Note: the PDK is modified. The flow below ran on ASAP7 with modified .lib files, in which the cells' delays, pin capacitances and power were randomly rescaled. The results are therefore not those of the original ASAP7. The other PDK files (.lef, .gds, wire RC) are unchanged.

File: src/rtl/puf_tx_pkg.sv
// puf_tx_pkg: shared state encoding and frame constants for the PUF UART scheduler
package puf_tx_pkg;
  typedef enum logic [2:0] {IDLE, SETTLE, SEND, WAIT_DONE, FINISH} state_t;
  localparam int FRAME_LEN = 7;
  localparam logic [7:0] SYNC_DEFAULT = 8'hA5;
endpackage

File: src/rtl/puf_rr_arb2.sv
// puf_rr_arb2: two-way round-robin arbiter producing a one-hot grant
module puf_rr_arb2 (
  input  logic [1:0] req,
  input  logic       last,
  output logic [1:0] grant
);
  always_comb begin
    grant[0] = req[0] & (~req[1] | last);
    grant[1] = req[1] & (~req[0] | ~last);
  end
endmodule

File: src/rtl/puf_tx_scheduler.sv
// puf_tx_scheduler: frames latched PUF words as SYNC/ID/data/XOR-checksum bytes for a UART
module puf_tx_scheduler import puf_tx_pkg::*; #(
  parameter logic [7:0] SYNC_BYTE  = SYNC_DEFAULT,
  parameter int         GAP_CYCLES = 3,
  parameter int         TIMEOUT    = 16384
) (
  input  logic        clk,
  input  logic        rst,
  input  logic [1:0]  req,
  input  logic [31:0] req_data0,
  input  logic [31:0] req_data1,
  output logic [1:0]  ack,
  output logic        err,
  output logic        busy,
  output logic        tx_DV,
  output logic [7:0]  tx_Byte,
  input  logic        tx_Done
);
  localparam int TW = $clog2(TIMEOUT + 1);
  localparam int GW = $clog2(GAP_CYCLES + 2);
  state_t state, state_nx;
  logic [1:0] grant;
  logic gnt, last, timeout;
  logic [31:0] data;
  logic [2:0] idx;
  logic [7:0] csum, cur_byte;
  logic [GW-1:0] gap_cnt;
  logic [TW-1:0] to_cnt;
  puf_rr_arb2 u_arb (.req(req), .last(last), .grant(grant));
  always_comb begin
    cur_byte = idx == 3'd0 ? SYNC_BYTE :
               idx == 3'd1 ? {7'b0, gnt} :
               idx == 3'd2 ? data[31:24] :
               idx == 3'd3 ? data[23:16] :
               idx == 3'd4 ? data[15:8] :
               idx == 3'd5 ? data[7:0] : csum;
    timeout = to_cnt >= TW'(TIMEOUT - 1);
    state_nx = state;
    case (state)
      IDLE:      state_nx = |req ? SETTLE : IDLE;
      SETTLE:    state_nx = (gap_cnt == GW'(GAP_CYCLES) && !tx_Done) ? SEND : SETTLE;
      SEND:      state_nx = WAIT_DONE;
      WAIT_DONE: state_nx = tx_Done ? (idx == 3'(FRAME_LEN - 1) ? FINISH : SETTLE) :
                            timeout ? FINISH : WAIT_DONE;
      FINISH:    state_nx = IDLE;
      default:   state_nx = IDLE;
    endcase
    tx_DV = state == SEND;
    busy = state != IDLE;
    ack = state == FINISH ? (gnt ? 2'b10 : 2'b01) : 2'b00;
    err = state == WAIT_DONE && !tx_Done && timeout;
  end
  always_ff @(posedge clk or posedge rst)
    if (rst) state <= IDLE;
    else state <= state_nx;
  always_ff @(posedge clk or posedge rst) begin
    if (rst) begin
      gnt <= 1'b0;
      last <= 1'b1;
      data <= '0;
      idx <= '0;
      csum <= '0;
      gap_cnt <= '0;
      to_cnt <= '0;
      tx_Byte <= '0;
    end else begin
      if (state == IDLE && |req) begin
        gnt <= grant[1];
        last <= grant[1];
        data <= grant[1] ? req_data1 : req_data0;
        idx <= '0;
        csum <= '0;
        gap_cnt <= '0;
      end
      if (state == SETTLE && gap_cnt != GW'(GAP_CYCLES)) gap_cnt <= gap_cnt + 1'b1;
      if (state == SETTLE && state_nx == SEND) tx_Byte <= cur_byte;
      // checksum covers ID and data bytes only
      if (state == SEND) begin
        to_cnt <= '0;
        if (idx != 3'd0 && idx != 3'(FRAME_LEN - 1)) csum <= csum ^ tx_Byte;
      end
      if (state == WAIT_DONE) begin
        if (tx_Done) begin
          idx <= idx + 3'd1;
          gap_cnt <= '0;
        end else if (to_cnt != {TW{1'b1}}) to_cnt <= to_cnt + 1'b1;
      end
    end
  end
endmodule

File: config.mk
export PLATFORM = asap7
export DESIGN_NAME = puf_tx_scheduler
export DESIGN_NICKNAME = d
export VERILOG_FILES = /design/src/rtl/puf_tx_pkg.sv /design/src/rtl/puf_rr_arb2.sv /design/src/rtl/puf_tx_scheduler.sv
export SDC_FILE = /design/constraint.sdc
export NUM_CORES = 1
export LEC_CHECK = 0
export BUFFER_PORTS_ARGS = -buffer_cell BUFx2_ASAP7_75t_R
export CAP_MARGIN = 20
export CORE_AREA = 3 3 17 17.2
export CORNER = WC
export DETAILED_ROUTE_END_ITERATION = 6
export DIE_AREA = 0 0 20 20.2
export HOLD_SLACK_MARGIN = 5.0
export PLACE_DENSITY = 0.6
export SLEW_MARGIN = 20
export SYNTH_ARGS = -nofsm -noshare
export SYNTH_HDL_FRONTEND = slang
export SYNTH_HIERARCHICAL = 1
export SYNTH_MINIMUM_KEEP_SIZE = 0
export SYNTH_SLANG_ARGS = --single-unit
export WC_NLDM_LIB_FILES = /design/modified/asap7sc7p5t_AO_RVT_SS_nldm_211120.lib /design/modified/asap7sc7p5t_INVBUF_RVT_SS_nldm_220122.lib /design/modified/asap7sc7p5t_OA_RVT_SS_nldm_211120.lib /design/modified/asap7sc7p5t_SIMPLE_RVT_SS_nldm_211120.lib /design/modified/asap7sc7p5t_SEQ_RVT_SS_nldm_220123.lib
File: constraint.sdc
# times in ps, capacitances in fF
create_clock -name clk -period 650 [get_ports clk]
set_clock_uncertainty 15 [all_clocks]
set_input_delay 97.5 -clock clk [delete_from_list [all_inputs] [get_ports clk]]
set_output_delay 97.5 -clock clk [all_outputs]
set_load 10 [all_outputs]
File: asap7_excerpts/config.mk
# Excerpt of asap7/config.mk
# The design's config.mk overrides what is set with ?=.
export DONT_USE_CELLS          = *x1p*_ASAP7* *xp*_ASAP7*
export DONT_USE_CELLS          += SDF* ICG*
export PLACE_DENSITY ?= 0.60
export MIN_ROUTING_LAYER       ?= M2
export MIN_CLK_ROUTING_LAYER   ?= M4
export MAX_ROUTING_LAYER       ?= M7
File: asap7_excerpts/tech.lef
# Excerpt of asap7/lef/asap7_tech_1x_201209.lef
LAYER M1
  TYPE ROUTING ;
  DIRECTION VERTICAL ;
  PITCH 0.036 ;
  WIDTH 0.018 ;
END M1
LAYER M2
  TYPE ROUTING ;
  DIRECTION HORIZONTAL ;
  WIDTH 0.018 ;
  PITCH 0.045 0.036 ;
END M2
LAYER M3
  TYPE ROUTING ;
  DIRECTION VERTICAL ;
  PITCH 0.036 ;
  WIDTH 0.018 ;
END M3
LAYER M4
  TYPE ROUTING ;
  DIRECTION HORIZONTAL ;
  PITCH 0.048 ;
  WIDTH 0.024 ;
END M4
LAYER M5
  TYPE ROUTING ;
  DIRECTION VERTICAL ;
  PITCH 0.048 ;
  WIDTH 0.024 ;
END M5
LAYER M6
  TYPE ROUTING ;
  DIRECTION HORIZONTAL ;
  PITCH 0.064 ;
  WIDTH 0.032 ;
END M6
LAYER M7
  TYPE ROUTING ;
  DIRECTION VERTICAL ;
  PITCH 0.064 ;
  WIDTH 0.032 ;
  TYPE ROUTING ;
  DIRECTION VERTICAL ;
END M7
# Excerpt of asap7/lef/asap7sc7p5t_28_R_1x_220121a.lef
SITE asap7sc7p5t
  CLASS CORE ;
  SIZE 0.054 BY 0.270 ;
END asap7sc7p5t
File: asap7_excerpts/setRC.tcl
# Excerpt of asap7/setRC.tcl
# kohm/um and fF/um, for estimates until the routed wires are extracted.
set_layer_rc -layer M2 -resistance 4.62311E-02 -capacitance 1.84542E-01
set_layer_rc -layer M3 -resistance 3.63251E-02 -capacitance 1.53955E-01
set_layer_rc -layer M4 -resistance 2.03083E-02 -capacitance 1.89434E-01
set_layer_rc -layer M5 -resistance 1.93005E-02 -capacitance 1.71593E-01
set_layer_rc -layer M6 -resistance 1.18619E-02 -capacitance 1.76146E-01
set_layer_rc -layer M7 -resistance 1.25311E-02 -capacitance 1.47030E-01
set_wire_rc -signal -resistance 3.23151E-02 -capacitance 1.73323E-01
set_wire_rc -clock -resistance 5.13971E-02 -capacitance 1.44549E-01
File: asap7_excerpts/modified/cells.lib
/* modified .lib (not the original values) */
/* Excerpt of the modified library that the flow read. Cells: for some kinds of gate, the type with
   the most instances after synthesis of the first run. Some cells of the worst setup path after
   layout of the first run are included. Some of that path's arcs have their delay table, with only
   the index points near the path's slews and loads. The other tables are samples, cut to their
   first index points. All files have the units and conditions of the first. Other cells, attributes
   and tables are omitted. */
/* /design/modified/asap7sc7p5t_AO_RVT_SS_nldm_211120.lib (modified) */
library (asap7sc7p5t_AO_RVT_SS_nldm_211120) {
  delay_model : table_lookup;
  capacitive_load_unit (1,ff);
  leakage_power_unit : "1pW";
  time_unit : "1ps";
  voltage_unit : "1V";
  input_threshold_pct_fall : 50;
  input_threshold_pct_rise : 50;
  nom_voltage : 0.63;
  output_threshold_pct_fall : 50;
  output_threshold_pct_rise : 50;
  slew_lower_threshold_pct_fall : 10;
  slew_lower_threshold_pct_rise : 10;
  slew_upper_threshold_pct_fall : 90;
  slew_upper_threshold_pct_rise : 90;
  lu_table_template (delay_template_7x7_x1) {
    variable_1 : input_net_transition;
    variable_2 : total_output_net_capacitance;
  }
  power_lut_template (power_template_7x7_x1) {
    variable_1 : input_transition_time;
    variable_2 : total_output_net_capacitance;
  }
  cell (AOI21x1_ASAP7_75t_R) {
    area : 0.11664;
    leakage_power () {
      value : 2224.79;
    }
    pin (Y) {
      direction : output;
      function : "(!A1 * !B) + (!A2 * !B)";
      timing () {
        related_pin : "A1";
        timing_sense : negative_unate;
        timing_type : combinational;
        cell_rise (delay_template_7x7_x1) {
          index_1 ("5, 10, 20");
          index_2 ("0.36, 0.72");
          values ( \
            "14.0921, 16.9682", \
            "15.4831, 18.3801", \
            "18.1156, 21.1541" \
          );
        }
      }
      internal_power () {
        related_pin : "B";
        when : "(!A1 * !A2)";
        rise_power (power_template_7x7_x1) {
          index_1 ("5, 10");
          index_2 ("0.36, 0.72, 1.44");
          values ( \
            "0.1846, 0.18686, 0.189059", \
            "0.181418, 0.182617, 0.185729" \
          );
        }
      }
    }
    pin (A1) {
      direction : input;
      capacitance : 1.10151;
    }
    pin (A2) {
      direction : input;
      capacitance : 0.947327;
    }
    pin (B) {
      direction : input;
      capacitance : 1.14099;
    }
  }
}
/* /design/modified/asap7sc7p5t_INVBUF_RVT_SS_nldm_220122.lib (modified) */
library (asap7sc7p5t_INVBUF_RVT_SS_nldm_211120) {
  lu_table_template (delay_template_7x7_x1) {
    variable_1 : input_net_transition;
    variable_2 : total_output_net_capacitance;
  }
  cell (BUFx2_ASAP7_75t_R) {
    area : 0.0729;
    leakage_power () {
      value : 1188.12;
    }
    pin (Y) {
      direction : output;
      function : "A";
      timing () {
        related_pin : "A";
        timing_sense : positive_unate;
        timing_type : combinational;
        cell_rise (delay_template_7x7_x1) {
          index_1 ("20, 40, 80");
          index_2 ("5.76, 11.52, 23.04");
          values ( \
            "34.5267, 48.9181, 77.4089", \
            "39.7893, 54.1161, 82.6141", \
            "47.8492, 62.277, 90.6814" \
          );
        }
      }
    }
    pin (A) {
      direction : input;
      capacitance : 0.612865;
    }
  }
  cell (INVx1_ASAP7_75t_R) {
    area : 0.04374;
    leakage_power () {
      value : 848.59;
    }
    pin (Y) {
      direction : output;
      function : "!A";
      timing () {
        related_pin : "A";
        timing_sense : negative_unate;
        timing_type : combinational;
        cell_rise (delay_template_7x7_x1) {
          index_1 ("5, 10, 20");
          index_2 ("0.72, 1.44");
          values ( \
            "7.35266, 10.8212", \
            "8.66207, 12.1546", \
            "11.2554, 14.8213" \
          );
        }
      }
    }
    pin (A) {
      direction : input;
      capacitance : 0.64243;
    }
  }
}
/* /design/modified/asap7sc7p5t_OA_RVT_SS_nldm_211120.lib (modified) */
library (asap7sc7p5t_OA_RVT_SS_nldm_211120) {
  lu_table_template (delay_template_7x7_x1) {
    variable_1 : input_net_transition;
    variable_2 : total_output_net_capacitance;
  }
  power_lut_template (power_template_7x7_x1) {
    variable_1 : input_transition_time;
    variable_2 : total_output_net_capacitance;
  }
  cell (OA211x2_ASAP7_75t_R) {
    area : 0.11664;
    leakage_power () {
      value : 2895.69;
    }
    pin (Y) {
      direction : output;
      function : "(A1 * B * C) + (A2 * B * C)";
      internal_power () {
        related_pin : "C";
        when : "(!A1 * A2 * B)";
        rise_power (power_template_7x7_x1) {
          index_1 ("5, 10, 20");
          index_2 ("1.44, 2.88, 5.76");
          values ( \
            "0.125457, 0.128745, 0.13342", \
            "0.124868, 0.128165, 0.132883", \
            "0.123829, 0.127388, 0.13204" \
          );
        }
      }
    }
    pin (A1) {
      direction : input;
      capacitance : 0.610899;
    }
    pin (A2) {
      direction : input;
      capacitance : 0.649894;
    }
    pin (B) {
      direction : input;
      capacitance : 0.492672;
    }
    pin (C) {
      direction : input;
      capacitance : 0.506461;
    }
  }
  cell (OA21x2_ASAP7_75t_R) {
    area : 0.10206;
    pin (Y) {
      direction : output;
      function : "(A1 * B) + (A2 * B)";
      timing () {
        related_pin : "A2";
        timing_sense : positive_unate;
        timing_type : combinational;
        cell_fall (delay_template_7x7_x1) {
          index_1 ("20, 40");
          index_2 ("2.88, 5.76");
          values ( \
            "50.101, 59.6521", \
            "56.894, 66.1813" \
          );
        }
      }
    }
    pin (A1) {
      direction : input;
      capacitance : 0.692557;
    }
    pin (A2) {
      direction : input;
      capacitance : 0.732947;
    }
    pin (B) {
      direction : input;
      capacitance : 0.717671;
    }
  }
}
/* /design/modified/asap7sc7p5t_SIMPLE_RVT_SS_nldm_211120.lib (modified) */
library (asap7sc7p5t_SIMPLE_RVT_SS_nldm_211120) {
  lu_table_template (delay_template_7x7_x1) {
    variable_1 : input_net_transition;
    variable_2 : total_output_net_capacitance;
  }
  cell (AND3x1_ASAP7_75t_R) {
    area : 0.08748;
    leakage_power () {
      value : 1100.69;
    }
    pin (Y) {
      direction : output;
      function : "(A * B * C)";
      timing () {
        related_pin : "A";
        timing_sense : positive_unate;
        timing_type : combinational;
        cell_rise (delay_template_7x7_x1) {
          index_1 ("5, 10");
          index_2 ("0.72, 1.44, 2.88");
          values ( \
            "21.6832, 25.6277, 32.4708", \
            "22.5017, 26.4229, 33.2856" \
          );
        }
      }
    }
    pin (A) {
      direction : input;
      capacitance : 0.636455;
    }
    pin (B) {
      direction : input;
      capacitance : 0.592914;
    }
    pin (C) {
      direction : input;
      capacitance : 0.591998;
    }
  }
  cell (NAND2x1_ASAP7_75t_R) {
    area : 0.08748;
    leakage_power () {
      value : 1315.67;
    }
    pin (Y) {
      direction : output;
      function : "(!A) + (!B)";
      timing () {
        related_pin : "A";
        timing_sense : negative_unate;
        timing_type : combinational;
        cell_rise (delay_template_7x7_x1) {
          index_1 ("5, 10, 20");
          index_2 ("0.72, 1.44");
          values ( \
            "17.9645, 23.6608", \
            "19.9377, 25.6829", \
            "24.1834, 29.8938" \
          );
        }
      }
    }
    pin (A) {
      direction : input;
      capacitance : 0.980393;
    }
    pin (B) {
      direction : input;
      capacitance : 0.979911;
    }
  }
  cell (NOR2x1_ASAP7_75t_R) {
    area : 0.08748;
    leakage_power () {
      value : 1650.09;
    }
    pin (Y) {
      direction : output;
      function : "(!A * !B)";
    }
    pin (A) {
      direction : input;
      capacitance : 1.29748;
    }
    pin (B) {
      direction : input;
      capacitance : 1.3188;
    }
  }
  cell (NOR2x2_ASAP7_75t_R) {
    area : 0.1458;
    pin (Y) {
      direction : output;
      function : "(!A * !B)";
      timing () {
        related_pin : "B";
        timing_sense : negative_unate;
        timing_type : combinational;
        cell_rise (delay_template_7x7_x1) {
          index_1 ("10, 20, 40, 80");
          index_2 ("1.44, 2.88, 5.76");
          values ( \
            "17.6302, 23.7885, 35.7453", \
            "21.348, 27.4948, 39.4477", \
            "26.5507, 34.6583, 47.5455", \
            "32.8466, 43.7541, 61.0648" \
          );
        }
      }
    }
    pin (A) {
      direction : input;
      capacitance : 2.49798;
    }
    pin (B) {
      direction : input;
      capacitance : 2.65956;
    }
  }
  cell (OR3x1_ASAP7_75t_R) {
    area : 0.08748;
    leakage_power () {
      value : 973.409;
    }
    pin (Y) {
      direction : output;
      function : "(A) + (B) + (C)";
      timing () {
        related_pin : "B";
        timing_sense : positive_unate;
        timing_type : combinational;
        cell_fall (delay_template_7x7_x1) {
          index_1 ("40, 80, 160");
          index_2 ("1.44, 2.88, 5.76");
          values ( \
            "61.057, 70.946, 88.023", \
            "69.5503, 79.7933, 97.0112", \
            "81.7461, 92.3379, 110.068" \
          );
        }
      }
    }
    pin (A) {
      direction : input;
      capacitance : 0.746883;
    }
    pin (B) {
      direction : input;
      capacitance : 0.694828;
    }
    pin (C) {
      direction : input;
      capacitance : 0.695537;
    }
  }
  cell (TIEHIx1_ASAP7_75t_R) {
    area : 0.04374;
    leakage_power () {
      value : 1.54607;
    }
    pin (H) {
      direction : output;
      function : "1";
    }
  }
  cell (XNOR2x2_ASAP7_75t_R) {
    area : 0.16038;
    leakage_power () {
      value : 2689.57;
    }
    pin (Y) {
      direction : output;
      function : "(A * B) + (!A * !B)";
      timing () {
        related_pin : "A";
        timing_sense : positive_unate;
        timing_type : combinational;
        when : "B";
        cell_rise (delay_template_7x7_x1) {
          index_1 ("5, 10");
          index_2 ("1.44, 2.88");
          values ( \
            "40.9269, 48.48", \
            "42.6254, 50.1811" \
          );
        }
      }
    }
    pin (A) {
      direction : input;
      capacitance : 1.10969;
    }
    pin (B) {
      direction : input;
      capacitance : 1.05631;
    }
  }
}
/* /design/modified/asap7sc7p5t_SEQ_RVT_SS_nldm_220123.lib (modified) */
library (asap7sc7p5t_SEQ_RVT_SS_nldm_220123) {
  lu_table_template (delay_template_7x7) {
    variable_1 : input_net_transition;
    variable_2 : total_output_net_capacitance;
  }
  power_lut_template (passive_power_template_7x1) {
    variable_1 : input_transition_time;
  }
  cell (DFFASRHQNx1_ASAP7_75t_R) {
    area : 0.37908;
    leakage_power () {
      value : 5285.79;
    }
    pin (QN) {
      direction : output;
      function : "IQN";
      timing () {
        related_pin : "CLK";
        timing_sense : non_unate;
        timing_type : rising_edge;
        cell_fall (delay_template_7x7) {
          index_1 ("20, 40");
          index_2 ("2.88, 5.76");
          values ( \
            "128.037, 152.074", \
            "136.126, 160.147" \
          );
        }
      }
    }
    pin (CLK) {
      direction : input;
      capacitance : 0.451341;
      internal_power () {
        when : "(!D * !RESETN * !SETN * !QN)";
        rise_power (passive_power_template_7x1) {
          index_1 ("5, 10");
          values ( \
            "0.154956, 0.153808" \
          );
        }
      }
    }
    pin (D) {
      direction : input;
      capacitance : 0.548923;
    }
    pin (RESETN) {
      direction : input;
      capacitance : 0.732186;
    }
    pin (SETN) {
      direction : input;
      capacitance : 1.06747;
    }
    ff (IQN,IQNN) {
      clear : "!SETN";
      clocked_on : "CLK";
      next_state : "!D";
      preset : "!RESETN";
    }
  }
}
Results with the modified .lib:
== After elaboration in Yosys (flattened, before gate mapping) ==
Index checks and enable logic that the tools add are counted.
Widths: inputs -> output; s select.
Operators by class
  add/sub/neg operators: 3
  magnitude comparators: 1
  equal/unequal tests: 15
  multiplexer cells: 29
  bitwise operators: 5
  reduce and logical (&&, ||, !) cells: 13
Operator list (count)
  $mux 8: 9
  $mux 15: 4
  $mux 32: 1
  $mux 3: 10
  $eq 3x2->1 const B: 6
  $add 15x1->15 const B: 1
  $ge 15x14->1 const B: 1
  $ne 15x15->1 const B: 1
  $eq 3x3->1 const B: 4
  $pmux 3 s4: 1
  $xor 8x8->8: 1
  $logic_and 1x1->1: 7
  $add 3x1->3 const B: 2
  $eq 3x1->1 const B: 2
  $logic_not 3->1: 2
  $mux 2: 3
  $reduce_bool 3->1: 2
  $ne 3x2->1 const B: 1
  $ne 3x3->1 const B: 1
  $not 1->1: 2
  $reduce_or 2->1: 1
  $and 1x1->1: 1
  $logic_not 1->1: 1
  $mux 1: 1
  $or 1x1->1: 1
Storage, ports and cells
  flip-flop bits (word level): 74
  input bits: 69
  output and inout bits: 13
  logic and storage cells: 75

== Logic depth before layout (Yosys ltp) ==
Gate-level depths: netlist of the first run.
  depth after elaboration: 7
  depth in mapped cells: 7
  gate-level depth less buffers: 6

== Cells and area by module ==
Netlist of the first run, hierarchy kept.
By module, submodules not included
  puf_tx_scheduler: instances 1, cells an instance 461, area an instance 63.452 sq um, sequential area each 28.052 sq um
  puf_rr_arb2: instances 1, cells an instance 3, area an instance 0.277 sq um, sequential area each 0.000 sq um

== Worst setup path after synthesis of the first run ==
OpenSTA, ideal clock, no wires.
  path kind: reg-to-output
  start: reg to_cnt[0]
  end: out err
  arrival time: 461.9 ps
  data required time: 537.5 ps
  slack: 75.6 ps
  stages on the path, launching flop included: 5
  path buffers: 0
  cells stage by stage: DFFASRHQNx1 OR4x2 OR3x2 OA21x2 NOR2x2
On the way
  word-level cells in the longest chain between the ends: 2
RTL lines
  start: declaration: line puf_tx_scheduler.sv:28  | logic [TW-1:0] to_cnt;
  start signal: assignment: line puf_tx_scheduler.sv:86  | end else if (to_cnt != {TW{1'b1}}) to_cnt <= to_cnt + 1'b1;
  $ge 15x14->1: line puf_tx_scheduler.sv:37  | timeout = to_cnt >= TW'(TIMEOUT - 1);
  $logic_and 1x1->1: line puf_tx_scheduler.sv:51  | err = state == WAIT_DONE && !tx_Done && timeout;
  end: declaration: line puf_tx_scheduler.sv:13  | output logic err,
No other way between the ends.

== Worst setup path after layout of the first run ==
  start: reg to_cnt[9]
  end: out err
Same word-level chain as after synthesis.

== Use of the excerpt's cells after synthesis of the first run ==
Cells by type
  DFFASRHQNx1: count 74, total area 28.052 sq um
  INVx1: count 68, total area 2.974 sq um
  NAND2x1: count 46, total area 4.024 sq um
  OA211x2: count 44, total area 5.132 sq um
  AOI21x1: count 38, total area 4.432 sq um
  BUFx2: count 23, total area 1.677 sq um
  AND3x1: count 18, total area 1.575 sq um
  OR3x1: count 18, total area 1.575 sq um
  OA21x2: count 17, total area 1.735 sq um
  NOR2x1: count 16, total area 1.400 sq um
  XNOR2x2: count 1, total area 0.160 sq um
  NOR2x2: count 1, total area 0.146 sq um
  TIEHIx1: count 1, total area 0.044 sq um
  types not in the excerpt (22): count 99, total area 10.804 sq um
  total: count 464, total area 63.729 sq um

== Worst setup path after layout of the first run, arc by arc ==
Extracted parasitics: loads include the wires, and delays are computed at the effective capacitance, not at the whole load.
Launch
  path kind: reg-to-output
  launch clock arrival: 71.4 ps
Arcs
  DFFASRHQNx1: timing arc CLK->QN, edges rise->fall, input wire delay 0.0 ps, input slew 26.2 ps, load capacitance 3.84 fF, arc delay 138.5 ps
  OR3x1: timing arc B->Y, edges fall->fall, input wire delay 0.2 ps, input slew 83.0 ps, load capacitance 3.98 fF, arc delay 86.6 ps
  OR4x1: timing arc D->Y, edges fall->fall, input wire delay 0.5 ps, input slew 59.1 ps, load capacitance 1.66 fF, arc delay 80.7 ps
  OA21x2: timing arc A2->Y, edges fall->fall, input wire delay 0.1 ps, input slew 37.4 ps, load capacitance 4.25 fF, arc delay 60.3 ps
  NOR2x2: timing arc B->Y, edges fall->rise, input wire delay 0.4 ps, input slew 36.5 ps, load capacitance 1.30 fF, arc delay 24.9 ps
  BUFx2: timing arc A->Y, edges rise->rise, input wire delay 0.0 ps, input slew 47.7 ps, load capacitance 10.24 fF, arc delay 51.7 ps
At the end point
  arrival time: 516.7 ps
  data required time: 537.5 ps
  slack: 20.8 ps

Results with the modified .lib:
==> results of run 1 <==
==> registers in the layout, indices dropped and copies added, names as in the netlist <==
| signal | count |
|---|---|
| to_cnt | 15 |
| state | 3 |
| idx | 3 |
| data | 32 |
| gap_cnt | 3 |
| csum | 8 |
| tx_Byte | 8 |
| last | 1 |
| gnt | 1 |
==> worst max-delay path by stage <==
stage                to       from  cells past startpoint  slack, ps
floorplan           err  to_cnt[0]                      4         76
global placement    err  to_cnt[2]                      5         76
detailed placement  err  to_cnt[2]                      5         71
CTS                 err  to_cnt[0]                      5         12
global route        err  to_cnt[9]                      5          5
finish              err  to_cnt[9]                      5         21
==> per-stage QoR <==
stage               total power (uW)  std cells
floorplan                        319        536
global placement                 349        703
detailed placement               352        703
CTS                              417        719
global route                     434        721
finish                           414        721
==> cell type report <==
type | instances | area, um2 | share of cell area (%)
clock inverters | 1 | 0.0729 | 0.0953
flip-flops and latches | 74 | 28.1 | 36.7
clock buffers | 14 | 1.66 | 2.17
repair buffers | 94 | 6.97 | 9.11
well taps | 102 | 2.97 | 3.89
multi-input cells | 293 | 30.4 | 39.8
inverters | 69 | 3.06 | 4.00
tie cells | 74 | 3.24 | 4.23
==> repair_timing <==
item                                    CTS  global route
endpoints found under the hold margin     0             0
endpoints found under the setup margin    1             1
setup buffers                             1             2
pin swaps                                 0             1
==> power by group through the flow <==
stage / Combinational [uW] / Sequential [uW] / Clock (uW)
after floorplan: 169 / 150 / 0
after global placement: 192 / 156 / 0
after detailed placement: 195 / 157 / 0
after CTS: 195 / 156 / 66.4
after global routing: 206 / 159 / 69.8
final: 194 / 155 / 65.2
==> routing by layer <==
| layer | track usage [%] | wire, um | up-vias |
|---|---|---|---|
| M1 | - | - | 1833 |
| M7 | 0 | 0 | - |
| M3 | 7.72 | 636 | 255 |
| M5 | 2.49 | 108 | 0 |
| M2 | 8.91 | 527 | 2595 |
| M4 | 2.87 | 200 | 53 |
| M6 | 0 | 0 | 0 |
==> key figures, run 1 <==
Floorplanning
  – Effective utilization at floorplan: 33.2%
  – Ports placed on the boundary: 82
  – Width of the chip: 20 um
  – Die Ht: 20.2 um
  – Die Outline Area: between 400 and 500 um2
  – Cell Rows: 51
  – Placeable Area: 192 um2

Clocking
  – Number of buffers on the longest clock path: 2
  – CTS sink cnt: 74
  – Clk Latency, worst-skew pair: 73 ps
  – TritonCTS clock tree: done
  – Number of hold-repair buffers added at the cts stage: 0
  – Cell at the root of the clock tree: BUFx4
  – Clk slew on worst S/H paths: 27 ps
  – Number of buffers created by CTS: 9
  – Total of cells resized after clock tree synthesis: 0
  – H-tree level count: 3

Detailed routing
  – DR DRC count: 0
  – Drt initial violations: around 120
  – Average wire per standard cell: 2.04 um
  – Wire length after detailed routing: between 1 and 1.5 mm
  – Average vias per placed instance: between 6 and 7
  – Vias after detailed routing: ~4.7k
  – Antenna-violating nets left: 0
  – First-pass detailed-route iteration total: 4

Global route
  – Vias in the first global route: roughly 4.4k
  – Wire length of the first global-routing pass: around 2.3 mm
  – Global route overflow: 0
  – GRT Total Usage: under 10%
  – Pin count of the biggest net entering global routing: 66

STA
  – Slew at the pin closest to its max-slew limit: between 200 and 250 ps
  – Fin crit share: between 90% and 100%
  – Maximum achievable frequency: about 1600 MHz
  – Hold slack final: approximately 30 ps
  – Max transition margin: a little under 30%
  – Setup TNS after final layout: 0 ps
  – Endpoints failing hold: 0
  – Final-report setup violation count: 0
  – Final Slew Violations: 0
  – RSZ-0062 raised after global routing: false
  – Final setup slack of the worst path: ~21 ps
  – Final Critical Period: 629 ps

Layout
  – Number of filler instances in the final layout: ~960
  – Highest-count cells in the layout ignoring fill and taps: 93 x BUFx2, 74 x DFFASRHQNx1, 74 x TIEHIx1
  – Non-Filler Cell Area, Final: around 76 um2
  – Area grow syn2layout: 20.2%
  – Share of layout cells above drive strength 1: about a third
  – Post-Route Utilization: 39.9%
  – Antenna Cells: 0
  – Number of nets in the finished design: a little under 700
  – Most frequent standard cell in the layout excluding fill and tap cells: BUFx2

Power
  – Cell leakage power: between 0.8 and 0.9 uW
  – Worst vdd rail ir drop: 1.25 mV
  – Power share of the clock group: roughly 16%
  – PD cells: between 5000 and 6000 nW/um2
  – Internal power: 216 uW
  – Sequential cell fraction of total power: roughly 38%
  – Fraction of power spent switching nets: 47.8%
  – Sw power: approximately 200 uW
  – Portion of total power attributed to combinational logic: about 47%

Setup path
  – Count of buffering cells on the critical path with inverters included: 1
  – Maximum net fanout on the critical path: 5
  – Slowest stage cell on the critical path: DFFASRHQNx1
  – Startpoint types: flop
  – End of the worst register-to-register path: csum[3]
  – Slack of the worst reg-to-reg path: between 70 and 80 ps
  – Top Family by Delay on Critical Path: simple AND/OR/NAND/NOR gates
  – Endpoint arrival time on the critical path: just over 500 ps
  – Path depth of the worst reg2reg path: 5
  – Crit end category: output port
  – Critical-path cell list: OR3x1 > OR4x1 > OA21x2 > NOR2x2 > BUFx2
  – Required time at the endpoint of the critical path: around 540 ps
  – Worst Setup Path Type: flop to output port
  – Worst reg2reg startpoint: state[2]
  – Crit-path max cell delay: about 140 ps

Placement
  – Post-DP HPWL: roughly 1.2 mm
  – GP Congestion: about 0.54
  – Pre-CTS setup slack: 71.3 ps
  – Buffers on Ports: a little over 80
  – Placed inst area: between 70 and 80 um2

Synthesis
  – Count of synthesis-stage warnings from yosys: 33
  – Mean cell area of the mapped netlist: 0.137 um2
  – Area of the mapped netlist: ~64 um2
  – Instance count of the mapped netlist: ~460

Status
  – Run status: finished, final reports clean

Job
  – Max-cap violations: 0

Hold path
  – Worst min-delay path class: input port to async pin
(Power assumes the default switching activity.)
==> run 2, diff against run 1 <==
Settings changed: CTS_BUF_LIST set to BUFx2_ASAP7_75t_R BUFx4_ASAP7_75t_R BUFx8_ASAP7_75t_R.
Results with the modified .lib:
==> run 2 against run 1 <==
  * Wire length fell by 0.34%
  * Core utilization about the same
  * Design area fell by 0.11%
  * Register-to-register slack is essentially flat
  * Critical endpoint unchanged
  * Largest cell class unchanged
==> key figures, run 2 (synthesized netlist as in run 1, its figures left out) <==
STA
  – Final-report setup violation count: 0 (unchanged)
  – Final Slew Violations: 0 (unchanged)
  – Slew at the pin closest to its max-slew limit: 225 ps (+0.178 ps)
  – Fin crit share: 97.0% (+0.25 points)
  – Max transition margin: 29.7% (-0.056 points)
  – Maximum achievable frequency: 1590 MHz (-0.26%)
  – RSZ-0062 raised after global routing: false
  – Setup TNS after final layout: 0 ps (unchanged)
  – Final setup slack of the worst path: 19.2 ps (-1.65 ps)
  – Final Critical Period: 631 ps (+1.65 ps)
  – Endpoints failing hold: 0 (unchanged)

Placement
  – GP Congestion: 0.538 (unchanged)
  – Post-DP HPWL: 1.16 mm (unchanged)
  – Placed inst area: 74.5 um2 (unchanged)
  – Buffers on Ports: 81 (unchanged)
  – # placed instances: 703 (unchanged)
  – Pre-CTS setup slack: 71.3 ps (unchanged)

Detailed routing
  – Antenna-violating nets left: 0 (unchanged)
  – Drt initial violations: 131 (+6.5%)
  – DR DRC count: 0 (unchanged)
  – Wire length after detailed routing: 1.47 mm (-0.34%)
  – Vias after detailed routing: 4755 (+0.40%)
  – Average vias per placed instance: 6.60 (+0.40%)
  – First-pass detailed-route iteration total: 4 (unchanged)
  – Average wire per standard cell: 2.04 um (-0.34%)

Layout
  – Non-Filler Cell Area, Final: 76.4 um2 (-0.11%)
  – Area grow syn2layout: 20.1%
  – Antenna Cells: 0 (unchanged)
  – Highest-count cells in the layout ignoring fill and taps: 93 x BUFx2, 74 x DFFASRHQNx1, 74 x TIEHIx1
  – Most frequent standard cell in the layout excluding fill and tap cells: BUFx2
  – Number of flip-flops under the largest register name: 32 (unchanged)
  – Number of nets in the finished design: 684 (unchanged)
  – Share of layout cells above drive strength 1: 31.3% (unchanged)
  – Non-filler instance count after layout: 721 (unchanged)
  – Register with the most flip-flops: data
  – Largest registers: data (32), to_cnt (15)

Power
  – Total chip power: 412 uW (-0.53%)
  – PD cells: 5390 nW/um2 (-0.41%)
  – Cell leakage power: 0.808 uW (-0.12%)
  – Worst vdd rail ir drop: 1.25 mV (-0.13%)

Floorplanning
  – Width of the chip: 20 um (unchanged)
  – Die Outline Area: 404 um2 (unchanged)
  – Placeable Area: 192 um2 (unchanged)
  – Die Ht: 20.2 um (unchanged)
  – Effective utilization at floorplan: 33.2% (unchanged)
  – Ports placed on the boundary: 82 (unchanged)
  – Cell Rows: 51 (unchanged)

Setup path
  – Required time at the endpoint of the critical path: 538 ps (about the same)
  – Crit end category: output port
  – Worst Setup Path Type: flop to output port
  – Startpoint types: flop
  – Maximum net fanout on the critical path: 5 (unchanged)
  – Endpoint arrival time on the critical path: 518 ps (+2 ps)

Clocking
  – Number of buffers created by CTS: 9 (unchanged)
  – H-tree level count: 3 (unchanged)
  – Clk slew on worst S/H paths: 27 ps (about the same)
  – Clk Latency, worst-skew pair: 73 ps (about the same)
  – Number of buffers on the longest clock path: 2 (unchanged)
  – TritonCTS clock tree: done
  – CTS sink cnt: 74 (unchanged)
  – Cell at the root of the clock tree: BUFx4
  – Number of hold-repair buffers added at the cts stage: 0 (unchanged)

Global route
  – Pin count of the biggest net entering global routing: 66 (unchanged)
  – Wire length of the first global-routing pass: 2.30 mm (unchanged)
  – GRT Total Usage: 4.43% (-0.0050 points)
  – Vias in the first global route: 4434 (-0.045%)
  – Global route overflow: 0 (unchanged)

Status
  – Run status: finished, final reports clean

Hold path
  – Worst min-delay path class: input port to async pin

Job
  – Max-cap violations: 0 (unchanged)
==> run 2: area by class of cell <==
type                            count  area, um2
Sequential cell                    74       28.1
Clock inverter                      2      0.131
Timing Repair Buffer               94       6.97
Tap cell                          102       2.97
Clock buffer                       13       1.52
Inverter                           69       3.06
Fill cell                         964        115
Tie cell                           74       3.24
Multi-Input combinational cell    293       30.4
==> run 2: per-layer routing <==
layer	track usage, %	vias to the layer above	routed length, um
M7	0	-	0
M6	0	0	0
M5	2.46	0	107
M4	2.87	50	205
M3	7.72	271	632
M2	8.91	2601	523
M1	-	1833	-
==> run 2: critical path, stage by stage, from the launching register on <==
cell and delay (ps):
DFFASRHQNx1 138, OR3x1 87, OR4x1 81, OA21x2 61
NOR2x2 25, BUFx2 52
==> run 2: final timing paths <==
check,from,to,slack [ps],depth (start not counted)
setup / recovery,to_cnt[9],err,19,5
hold / removal,rst,to_cnt[0],30,2
setup reg to reg,state[2],csum[3],74,5
hold reg to reg,gap_cnt[2],gap_cnt[2],83,2
max in group asynchronous,rst,data[27],430,3
min in group clk,req_data0[26],data[26],58,4
==> run 2: what timing repair did <==
action | 4_1_cts | 5_1_grt
resized for setup | 0 | 0
endpoints found under the setup margin | 1 | 1
pin swaps | 0 | 1
setup buffers | 1 | 2
==> run 2: report_power, final <==
part	internal (uW)	switching, uW
sequential	112	43.4
combinational	75.8	117
clock	26.1	36.9
==> run 2: metrics by stage <==
step                hold slack (ps)  utilization, %
detailed placement             83.7            38.8
floorplan                      79.8               -
finish                         30.3            39.8
global route                   29.4            39.8
global placement               83.9            38.8
CTS                            30.9            39.7
